`src/rtl/mips_pkg.sv`:
```
// Shared definitions for the five-stage MIPS pipeline.
// Holds the fetch state encoding, the NOP encoding and the default reset PC.
package mips_pkg;

  typedef enum logic [1:0] {
    BOOT    = 2'd0,
    FETCH   = 2'd1,
    DISCARD = 2'd2
  } fetch_state_e;

  localparam logic [31:0] NOP_INSTR        = 32'd0;
  localparam logic [31:0] DEFAULT_RESET_PC = 32'h0000_0000;

  function automatic logic [31:0] word_align(input logic [31:0] addr);
    return {addr[31:2], 2'b00};
  endfunction

endpackage

```
`src/rtl/if_stage.sv`:
```
// Instruction-fetch stage: owns the PC, drives a req/ack instruction memory port and
// presents each fetched word (or a NOP bubble) to the IF/ID register.
module if_stage
  import mips_pkg::*;
#(
  parameter logic [31:0] RESET_PC = DEFAULT_RESET_PC
) (
  input  logic        clk,
  input  logic        rst,
  input  logic        pc_write,
  input  logic        redirect,
  input  logic [31:0] redirect_target,
  output logic        imem_req,
  output logic [31:0] imem_addr,
  input  logic        imem_ack,
  input  logic [31:0] imem_rdata,
  output logic [31:0] instruction_out,
  output logic [31:0] pc_plus_4_out,
  output logic        fetch_valid
);

  fetch_state_e state_q, state_d;
  logic [31:0]  pc_q, pc_d;
  logic [31:0]  target_q, target_d;
  logic [31:0]  pc_inc;
  logic [31:0]  redirect_aligned;

  assign pc_inc           = pc_q + 32'd4;
  assign redirect_aligned = word_align(redirect_target);

  always_ff @(posedge clk or posedge rst) begin
    if (rst) begin
      state_q  <= BOOT;
      pc_q     <= RESET_PC;
      target_q <= 32'd0;
    end else begin
      state_q  <= state_d;
      pc_q     <= pc_d;
      target_q <= target_d;
    end
  end

  always_comb begin
    state_d     = state_q;
    pc_d        = pc_q;
    target_d    = target_q;
    imem_req    = 1'b0;
    fetch_valid = 1'b0;

    unique case (state_q)
      BOOT: begin
        state_d = FETCH;
      end

      FETCH: begin
        imem_req = 1'b1;
        if (redirect) begin
          if (imem_ack) begin
            pc_d = redirect_aligned;
          end else begin
            // Address must stay stable until the outstanding access is acked.
            target_d = redirect_aligned;
            state_d  = DISCARD;
          end
        end else if (imem_ack) begin
          fetch_valid = 1'b1;
          if (pc_write) begin
            pc_d = pc_inc;
          end
        end
      end

      DISCARD: begin
        imem_req = 1'b1;
        if (imem_ack) begin
          pc_d    = redirect ? redirect_aligned : target_q;
          state_d = FETCH;
        end else if (redirect) begin
          target_d = redirect_aligned;
        end
      end

      default: begin
        state_d = BOOT;
      end
    endcase
  end

  assign imem_addr       = pc_q;
  assign instruction_out = fetch_valid ? imem_rdata : NOP_INSTR;
  assign pc_plus_4_out   = fetch_valid ? pc_inc : 32'd0;

  // A pending request must hold its address until acked.
  req_stable_a : assert property (@(posedge clk) disable iff (rst)
    (imem_req && !imem_ack) |=> (imem_req && $stable(imem_addr)));

endmodule

```
`config.mk`:
```
export PLATFORM = asap7
export DESIGN_NAME = if_stage
export DESIGN_NICKNAME = d
export VERILOG_FILES = /design/src/rtl/mips_pkg.sv /design/src/rtl/if_stage.sv
export SDC_FILE = /design/constraint.sdc
export NUM_CORES = 1
export LEC_CHECK = 0
export BUFFER_PORTS_ARGS = -buffer_cell BUFx4_ASAP7_75t_R
export CAP_MARGIN = 0
export CORE_UTILIZATION = 53
export CORNER = BC
export CTS_CLUSTER_DIAMETER = 25
export DETAILED_ROUTE_END_ITERATION = 10
export PLACE_DENSITY_LB_ADDON = 0.25
export SYNTH_ARGS = -nofsm -noshare
export SYNTH_HDL_FRONTEND = slang
export SYNTH_SLANG_ARGS = --single-unit
```
`constraint.sdc`:
```
# times in ps, capacitances in fF
create_clock -name clk -period 337 [get_ports clk]
set_input_delay 50.55 -clock clk [delete_from_list [all_inputs] [get_ports clk]]
set_output_delay 50.55 -clock clk [all_outputs]
set_load 1 [all_outputs]
```
# [Word level (Yosys, flattened, before mapping)]
# Index checks and enable logic that the tools add are counted.
[word_totals] inputBits=69 word_cells=39 out_inout_bits=98 regBits=66
[op_classes] muxes=21 eq_ne=8 n_addsub=1 reduce_logical=6
[ops] op="$mux 32" count=11
[ops] op="$pmux 32 s2" count=2
[ops] op="$add 32x3->32 const B" count=1
[ops] op="$ne 2x2->1 const B" count=5
[ops] op="$reduce_and 4->1" count=2
[ops] op="$mux 2" count=3
[ops] op="$pmux 2 s3" count=1
[ops] op="$mux 1" count=4
[ops] op="$ne 3x3->1 const B" count=1
[ops] op="$reduce_and 3->1" count=1
[ops] op="$eq 2x1->1 const B" count=1
[ops] op="$eq 2x2->1 const B" count=1
[ops] op="$logic_not 2->1" count=1
[ops] op="$reduce_bool 2->1" count=1
[ops] op="$reduce_or 2->1" count=1

# [Depth between registers and ports, before layout]
# Gate-level depths: netlist (run 1).
[logic_depth] depth_word=5 depth_mapped=7 depth_no_buf=5

# [Worst setup path after synthesis (run 1)]
# No wires, ideal clock.
[synth_path] path_type="flip-flop to output port" from="register pc_q[3] (netlist: imem_addr[3])" to="output port pc_plus_4_out[18]" required_ps=286.4 t_arrival_ps=219.7 path_buffers=2 setup_slack_ps=66.7 stages_incl_launch_ff=8 cell_sequence="DFFASRHQNx1 -> OR5x1 -> BUFx3 -> OR4x1 -> BUFx3 -> OR4x1 -> NAND2x1 -> AND3x1"
[synth_between] elab_chain_len=2
[synth_rtl] element="start, declared" line_no="if_stage.sv:23" rtl="logic [31:0] pc_q, pc_d;"
[synth_rtl] element="start signal, assigned" line_no="if_stage.sv:38" rtl="pc_q <= pc_d;"
[synth_rtl] element="$add 32x3->32" line_no="if_stage.sv:28" rtl="assign pc_inc = pc_q + 32'd4;"
[synth_rtl] element="$mux 32" line_no="if_stage.sv:91" rtl="assign pc_plus_4_out = fetch_valid ? pc_inc : 32'd0;"
[synth_rtl] element="end, declared" line_no="if_stage.sv:18" rtl="output logic [31:0] pc_plus_4_out,"
# No other way between the ends.

# [Worst setup path in the final report (run 1)]
[layout_path] from="register pc_q[6] (netlist: imem_addr[6])" to="output port pc_plus_4_out[22]"
# Same word-level chain as after synthesis.

==> impl_metrics.py, run 1 <==
metrics = {
    "floorplan": {
        "start_util_pct": 54.6,
        "boundaryPins": 167,
        "rows": 41,
        "core-area_sq_um": 125,
        "die_width_um": 13.3,
        "die_area_sq_um": 178,
        "die_y_um": 13.3,
    },
    "detailed_routing": {
        "drtIter0Drc": 166,
        "vias": 6026,
        "wl_per_cell_um": 2.09,
        "firstDrtPassIters": 4,
        "ant_nets": 0,
        "avgViaCountPerCell": 7.09,
        "drc": 0,
        "drt_wl_total_um": 1780,
    },
    "clock_network": {
        "htree_levels": 3,
        "clkTransAtPathRegs_ps": 16,
        "clock-root-buffer": "BUFx4",
        "clock-sinks": 66,
        "cts_buffers": 9,
        "clock_latency_ps": 47,
        "clk_path_buf_depth": 2,
        "hold_buffers": 0,
        "cts_tree": "done",
    },
    "timing": {
        "fmax_mhz": 3020,
        "finalHoldViolCount": 0,
        "worstMarginPinSlew_ps": 130,
        "min_period_over_period_pct": 98.2,
        "post-route-min-period_ps": 331,
        "final_max_slew_viol_count": 0,
        "slew_headroom_pct": 59.2,
        "rsz0062_at_grt": "false",
        "fin_setup_tns_ps": 0,
        "skew_ps": 3.03,
        "whs_ps": 17.8,
        "finalSetupViolCount": 0,
    },
    "placement": {
        "place_congestion": 0.581,
        "dp_hpwl_um": 1330,
        "placed_area_sq_um": 89.0,
        "port_buffers": 164,
    },
    "logic_synthesis": {
        "ys_async_sr_fraction_pct": 100,
        "syn_avg_cell_area_sq_um": 0.127,
        "synth-seq-cells": 66,
        "yosysSeqAreaShare_pct": 36.7,
        "synth_ff_type": "DFFASRHQNx1",
        "ys_warn_count": 1,
        "synth.distinct_cells": 29,
        "postSynthCellCount": 537,
        "netlist_area_sq_um": 68.2,
    },
    "global_routing": {
        "grt.total_usage_pct": 12.0,
        "grt.overflow.total": 0,
        "grt_max_degree": 61,
        "grt_pass1_vias": 5611,
        "grt_first_pass_wirelength_um": 2790,
    },
    "setup_path": {
        "cp.arrival_ps": 280,
        "cp-end-kind": "output pin",
        "critPathMaxFanout": 8,
        "crit_path_start_kind": "flip-flop",
        "worstPathRequired_ps": 286,
        "worstSetupPathType": "reg -> out",
    },
    "flow_run": {
        "drv_cap": 0,
    },
    "outcome": {
        "outcome": "completed",
    },
    "finish": {
        "drive_above_1_share_pct": 42.1,
        "area_delta_synth_final_pct": 34.5,
        "utilization_pct": 73.4,
        "mostFrequentLayoutCells": "BUFx4, DFFASRHQNx1, TIEHIx1",
        "finish.net_count": 832,
        "antenna_cells": 0,
        "stdcell_area_sq_um": 91.7,
        "final_common_cell": "BUFx4",
    },
    "pwr": {
        "p_per_area_mw_per_mm2": 14200,
        "ir_drop_v": 0.00823,
        "p_leak_nw": 50.8,
    },
    "min_path": {
        "hp-class": "in -> reg",
    },
}
-- what timing repair did --
item,4_1_cts,5_1_grt
cloned,0,0
setup buffers,2,7
pin swaps,0,2
gates resized for setup,1,5
setup endpoints to repair,3,8
-- Yosys cell counts, types with 7 or more instances --
cell | n | area share (%)
OR3x1 | 19 | 2.4
DFFASRHQNx1 | 66 | 37
AO222x2 | 11 | 2.8
AND3x1 | 28 | 3.6
OA21x2 | 10 | 1.5
OR2x2 | 10 | 1.3
NAND2x1 | 31 | 4.0
AND2x2 | 58 | 7.4
AO221x1 | 7 | 1.5
AO22x1 | 14 | 2.7
NOR2x1 | 62 | 8.0
OA211x2 | 12 | 2.1
XNOR2x2 | 8 | 1.9
BUFx2 | 38 | 4.1
AOI21x1 | 8 | 1.4
INVx1 | 50 | 3.2
AO21x1 | 54 | 6.9
OAI22x1 | 7 | 1.5
OR4x1 | 19 | 2.8
-- registers in the layout, summed over array words and instances, names as in the netlist --
signal     count
imem_addr     32
target_q      32
state_q        2
-- worst max-delay path, cell delays in order, from the launching register on --
cell	delay, ps
DFFASRHQNx1	49
OR5x1	40
BUFx3	22
NOR3x1	24
AND4x1	37
XNOR2x2	28
AND2x2	14
BUFx4	18
-- layer usage --
| metal | global-route usage, % | wire length [um] | up-vias |
|---|---|---|---|
| M7 | 0 | 0 | - |
| M6 | 0 | 0 | 0 |
| M5 | 3.50 | 65 | 0 |
| M4 | 3.65 | 226 | 78 |
| M3 | 24.0 | 859 | 491 |
| M2 | 28.0 | 628 | 3209 |
| M1 | - | - | 2248 |
-- worst paths after layout --
path	start	end	slack (ps)	cells after the start
setup / recovery	imem_addr[6]	pc_plus_4_out[22]	6	7
hold / removal	imem_ack	state_q[1]	18	2
setup reg to reg	state_q[1]	imem_addr[15]	83	7
hold reg to reg	target_q[0]	imem_addr[0]	41	1
max in group asynchronous	rst	target_q[8]	216	3
min in group asynchronous	rst	imem_addr[1]	26	2
-- stage by stage --
stage                     instances  setup slack [ps]  power (mW)
after floorplan                 602              66.7       0.854
after global placement          825              45.3        1.04
after detailed placement        825              44.0        1.05
after CTS                       843            0.0554        1.28
after global routing            850             0.461        1.34
final                           850              5.99        1.30
-- cell families (layout without fill, tap and decap cells) --
kind of cell           Yosys count  in the layout  synth area share, %
AND/OR/NAND/NOR                239            239                 31.6
flip-flops                      66             66                 36.7
AO/OA/AOI/OAI                  133            133                 22.2
XOR/XNOR                         8              8                 1.88
buffers and inverters           90            256                 7.53
other                            1             66               0.0641
-- area by class of cell --
cell class | instances | area [sq um]
multi-input combinational | 380 | 38.1
fill | 655 | 33.2
sequential | 66 | 25.0
timing repair buffer | 190 | 19.4
tie | 66 | 2.89
tap | 82 | 2.39
inverter | 50 | 2.20
clock buffer | 15 | 1.72
clock inverter | 1 | 0.0729
-- power by group --
group          leakage (nW)  internal [mW]  switching [mW]
Combinational          41.8          0.351           0.258
Sequential             7.58          0.369          0.0935
Clock                  1.40          0.123           0.105
Total                  50.8          0.843           0.456
Note: power is estimated with default switching activity, not from simulation.
==> run 2: changes to the inputs <==
--- a/config.mk
+++ b/config.mk
@@ -12,6 +12,7 @@
 export CTS_CLUSTER_DIAMETER = 25
 export DETAILED_ROUTE_END_ITERATION = 10
 export PLACE_DENSITY_LB_ADDON = 0.25
+export SETUP_SLACK_MARGIN = 10.0
 export SYNTH_ARGS = -nofsm -noshare
 export SYNTH_HDL_FRONTEND = slang
 export SYNTH_SLANG_ARGS = --single-unit
==> impl_metrics.py, run 2 (same netlist as run 1, synthesis figures left out) <==
metrics = {
    "finish": {
        "mostFrequentLayoutCells": "BUFx4, DFFASRHQNx1, TIEHIx1",
        "finish.net_count": 842,
        "multi_input_area_sq_um": 38.1,
        "antenna_cells": 0,
        "register_area_sq_um": 25.0,
        "final_common_cell": "BUFx4",
        "drive_above_1_share_pct": 43.3,
        "area_delta_synth_final_pct": 35.9,
        "nFillCells": 654,
    },
    "min_path": {
        "hp-class": "in -> reg",
    },
    "setup_path": {
        "path_cells": "INVx1, OR4x1, INVx1, BUFx6f, OA211x2, BUFx4",
        "critPathMaxFanout": 60,
        "worstPathRequired_ps": 286,
        "max_stage_delay_ps": 56,
        "cp.arrival_ps": 281,
        "worstSetupPathType": "reg -> out",
        "crit_path_start_kind": "flip-flop",
        "cp-end-kind": "output pin",
        "crit_path_frequent_cell": "INVx1",
        "critical-path-slowest-cell": "DFFASRHQNx1",
    },
    "timing": {
        "rsz0062_at_grt": "true",
        "worstMarginPinSlew_ps": 125,
        "fmax_mhz": 3020,
        "slew_headroom_pct": 60.8,
        "whs_ps": 17.8,
        "fin_ws_ps": 5.83,
        "finalSetupViolCount": 0,
        "finalHoldViolCount": 0,
        "final_max_slew_viol_count": 0,
        "skew_ps": 3.16,
        "min_period_over_period_pct": 98.3,
        "post-route-min-period_ps": 331,
    },
    "detailed_routing": {
        "drtIter0Drc": 166,
        "drc": 0,
        "wl_m4_um": 226,
        "firstDrtPassIters": 5,
        "wl_m3_um": 849,
        "routed.top_layer": "M5",
        "avgViaCountPerCell": 7.08,
        "vias": 6085,
        "wl_m2_um": 637,
        "drt_wl_total_um": 1790,
        "wl_per_cell_um": 2.08,
        "ant_nets": 0,
    },
    "floorplan": {
        "start_util_pct": 54.6,
        "die_area_sq_um": 178,
        "die_y_um": 13.3,
        "die_width_um": 13.3,
        "rows": 41,
        "core-area_sq_um": 125,
        "boundaryPins": 167,
    },
    "global_routing": {
        "grt.total_usage_pct": 12.1,
        "grt_max_degree": 61,
        "grt.overflow.total": 0,
        "grt_first_pass_wirelength_um": 2800,
        "grt_pass1_vias": 5623,
    },
    "clock_network": {
        "clkTransAtPathRegs_ps": 16,
        "clk_path_buf_depth": 2,
        "htree_levels": 3,
        "cts_buffers": 9,
        "clock-root-buffer": "BUFx4",
        "clock-sinks": 66,
        "clock_latency_ps": 47,
        "cts_tree": "done",
        "hold_buffers": 0,
    },
    "outcome": {
        "outcome": "completed",
    },
    "pwr": {
        "p_leak_nw": 51.9,
        "p_per_area_mw_per_mm2": 14200,
        "ir_drop_v": 0.00820,
    },
    "placement": {
        "port_buffers": 164,
        "post-place-ws_ps": 44.0,
        "dp_hpwl_um": 1330,
        "place_congestion": 0.581,
    },
    "flow_run": {
        "drv_cap": 0,
    },
}
[run 2: cell types whose count changed in the layout (fill, tap and decap cells not counted)]
cell    delta
BUFx3     +10
OR4x1      -2
BUFx4f     +2
OR4x2      +2
OR3x2      +1
OR3x1      -1
BUFx4      -2
AND4x2     +1
AND4x1     -1
[run 2: area by class of cell]
class	instances	area share, %
clock buffers	15	1.86
clock inverters	1	0.0787
inverters	50	2.38
multi-input cells	380	41.1
flip-flops and latches	66	27.0
well taps	82	2.58
tie cells	66	3.11
repair buffers	200	21.9
[run 2: critical path: cells and delay by family, from the launching register on]
family | cells | cell delay (ps)
buf+inv | 4 | 68
flops | 1 | 56
compound gates | 1 | 52
simple gates | 1 | 29
[run 2: metal layers]
layer | vias to the layer above | GRT usage (%)
M7 | - | 0
M6 | 0 | 0
M5 | 0 | 3.50
M4 | 88 | 3.65
M3 | 506 | 24.1
M2 | 3223 | 28.1
M1 | 2268 | -
[run 2: final timing paths]
check,startpoint,endpoint,slack [ps],cells after the start
setup reg to reg,state_q[1],imem_addr[15],80,7
max in group asynchronous,rst,target_q[8],217,3
hold / removal,imem_ack,state_q[1],18,2
hold reg to reg,target_q[0],imem_addr[0],41,1
min in group asynchronous,rst,imem_addr[1],27,2
setup / recovery,state_q[1],pc_plus_4_out[23],6,6
[run 2: timing repair]
action | 4_1_cts | 5_1_grt
setup endpoints to repair | 13 | 19
setup buffers | 8 | 11
gates resized for setup | 4 | 8
pin swaps | 3 | 8
[run 2: through the flow]
step	setup TNS, ps	total power [mW]	cell area (sq um)	util (%)	std cells
3_5_place_dp	0	1.05	89.0	71.2	825
3_3_place_gp	0	1.04	89.0	71.2	825
2_1_floorplan	0	0.854	71.0	-	602
6_report	0	1.32	92.7	74.2	860
4_1_cts	0	1.29	91.6	73.3	849
5_1_grt	-3.55	1.36	92.7	74.2	860
[run 2: where the power goes]
| part | internal (mW) | switching, mW | total, mW |
|---|---|---|---|
| sequential | 0.369 | 0.0899 | 0.459 |
| clock | 0.123 | 0.106 | 0.228 |
| combinational | 0.366 | 0.266 | 0.632 |
==> run 3: changes to the inputs <==
--- a/config.mk
+++ b/config.mk
@@ -7,11 +7,12 @@
 export LEC_CHECK = 0
 export BUFFER_PORTS_ARGS = -buffer_cell BUFx4_ASAP7_75t_R
 export CAP_MARGIN = 0
-export CORE_UTILIZATION = 53
+export CORE_UTILIZATION = 40
 export CORNER = BC
 export CTS_CLUSTER_DIAMETER = 25
 export DETAILED_ROUTE_END_ITERATION = 10
 export PLACE_DENSITY_LB_ADDON = 0.25
+export RECOVER_POWER = 25
 export SETUP_SLACK_MARGIN = 10.0
 export SYNTH_ARGS = -nofsm -noshare
 export SYNTH_HDL_FRONTEND = slang
==> impl_metrics.py, run 3 (same netlist as run 1, synthesis figures left out) <==
metrics = {
    "pwr": {
        "p_seq_share_pct": 34.2,
        "combinationalPowerShare_pct": 47.8,
        "swShare_pct": 35.4,
        "p_leak_nw": 52.9,
        "p_per_area_mw_per_mm2": 14300,
        "total_power_mw": 1.34,
        "switchingPower_uw": 474,
        "clkPwrFrac_pct": 18.1,
        "p_int_uw": 864,
        "ir_drop_v": 0.00337,
    },
    "floorplan": {
        "die_area_sq_um": 227,
        "boundaryPins": 167,
        "core-area_sq_um": 169,
        "rows": 48,
        "die_y_um": 15.1,
        "start_util_pct": 40.4,
        "die_width_um": 15.1,
    },
    "timing": {
        "slew_headroom_pct": -38.1,
        "skew_ps": 2.45,
        "worstMarginPinSlew_ps": 442,
        "post-route-min-period_ps": 322,
        "rsz0062_at_grt": "true",
        "min_period_over_period_pct": 95.6,
        "finalHoldViolCount": 0,
        "finalSetupViolCount": 0,
        "final_max_slew_viol_count": 67,
        "fmax_mhz": 3100,
        "fin_setup_tns_ps": 0,
    },
    "finish": {
        "final_common_cell": "BUFx4",
        "area_delta_synth_final_pct": 37.4,
        "mostFrequentLayoutCells": "BUFx4, DFFASRHQNx1, TIEHIx1",
        "stdcell_area_sq_um": 93.7,
        "finish.net_count": 845,
        "antenna_cells": 0,
        "utilization_pct": 55.5,
        "instances_no_fill": 877,
        "drive_above_1_share_pct": 43.5,
    },
    "clock_network": {
        "htree_levels": 3,
        "clk_path_buf_depth": 2,
        "clock-sinks": 66,
        "cts_tree": "done",
        "cts_buffers": 9,
        "hold_buffers": 0,
        "clock-root-buffer": "BUFx4",
        "clock_latency_ps": 47,
        "clkTransAtPathRegs_ps": 17,
    },
    "setup_path": {
        "r2r_cells": 7,
        "crit_path_start_kind": "flip-flop",
        "worstSetupPathType": "reg -> out",
        "r2r-end": "target_q[15]",
        "crit_start": "imem_addr[2]",
        "critPathMaxFanout": 8,
        "worstPathRequired_ps": 286,
        "cp-end-kind": "output pin",
        "r2r_slack_ps": 65,
        "cp.arrival_ps": 272,
        "timing.rr.start": "state_q[1]",
    },
    "detailed_routing": {
        "ant_nets": 0,
        "firstDrtPassIters": 4,
        "wl_m2_um": 710,
        "routed.top_layer": "M5",
        "wl_per_cell_um": 2.16,
        "drtIter0Drc": 149,
        "wl_m4_um": 201,
        "wl_m3_um": 913,
        "drt_wl_total_um": 1890,
        "vias": 6185,
        "drc": 0,
        "avgViaCountPerCell": 7.05,
    },
    "placement": {
        "dp_hpwl_um": 1380,
        "placed_area_sq_um": 89.1,
        "place_congestion": 0.564,
        "port_buffers": 164,
        "placed_cells": 835,
    },
    "min_path": {
        "min_to": "state_q[1]",
        "min_from": "imem_ack",
        "hp-class": "in -> reg",
        "worstHoldPathCells": 2,
    },
    "global_routing": {
        "grt_pass1_vias": 5620,
        "grt.total_usage_pct": 9.95,
        "grt_max_degree": 67,
        "grt.overflow.total": 0,
        "grt_first_pass_wirelength_um": 2880,
    },
    "outcome": {
        "violations": "capacitance limit, slew limit",
        "outcome": "complete, but fails checks",
    },
    "flow_run": {
        "drv_cap": 1,
    },
}
==> run 3: cell count changes in the layout (fill, tap and decap cells not counted), sizes merged <==
cell	previous run	this run
BUF	215	216
INV	51	53
==> run 3: per-stage QoR <==
step,setup slack [ps],hold WS (ps)
after floorplan,66.7,38.8
after global placement,48.0,40.1
after detailed placement,45.8,39.9
after CTS,10.2,15.0
after global routing,7.33,14.9
final,14.9,17.0
==> run 3: cell type report <==
type	instances	area (sq um)
clock buffers	13	1.68
well taps	96	2.80
flip-flops and latches	66	25.0
multi-input cells	380	38.2
tie cells	66	2.89
repair buffers	203	20.6
clock inverters	3	0.233
fillers	897	75.0
inverters	50	2.20
==> run 3: power groups by stage <==
stage	combinational (mW)	clock, mW	sequential, mW
finish	0.639	0.242	0.457
global route	0.665	0.252	0.461
CTS	0.616	0.244	0.458
detailed placement	0.566	0	0.483
global placement	0.561	0	0.481
floorplan	0.394	0	0.459
==> run 3: per-layer routing <==
layer  vias to the layer above  track usage (%)
M7                           -                0
M6                           0                0
M5                           0             3.39
M4                          83             2.91
M3                         452             19.3
M2                        3377             23.1
M1                        2273                -
==> run 3: critical path, stage by stage (launching register included) <==
cell and delay [ps]:
DFFASRHQNx1 45, OR5x1 42, BUFx6f 20, OR4x2 39, OR3x2 29, NAND2x1 8
AND3x1 20, BUFx4 19
==> run 3: worst max path at each step <==
stage / endpoint / slack (ps) / depth (start not counted)
after floorplan: pc_plus_4_out[18] / 67 / 7
after global placement: pc_plus_4_out[28] / 48 / 7
after detailed placement: pc_plus_4_out[28] / 46 / 7
after CTS: pc_plus_4_out[27] / 10 / 6
after global routing: pc_plus_4_out[23] / 7 / 6
final: pc_plus_4_out[28] / 15 / 7
==> run 3: repair_timing <==
action,in CTS,in global routing
resized for setup,5,7
setup buffers,11,15
endpoints found under the hold margin,0,0
pin swaps,1,7
endpoints found under the setup margin,59,56
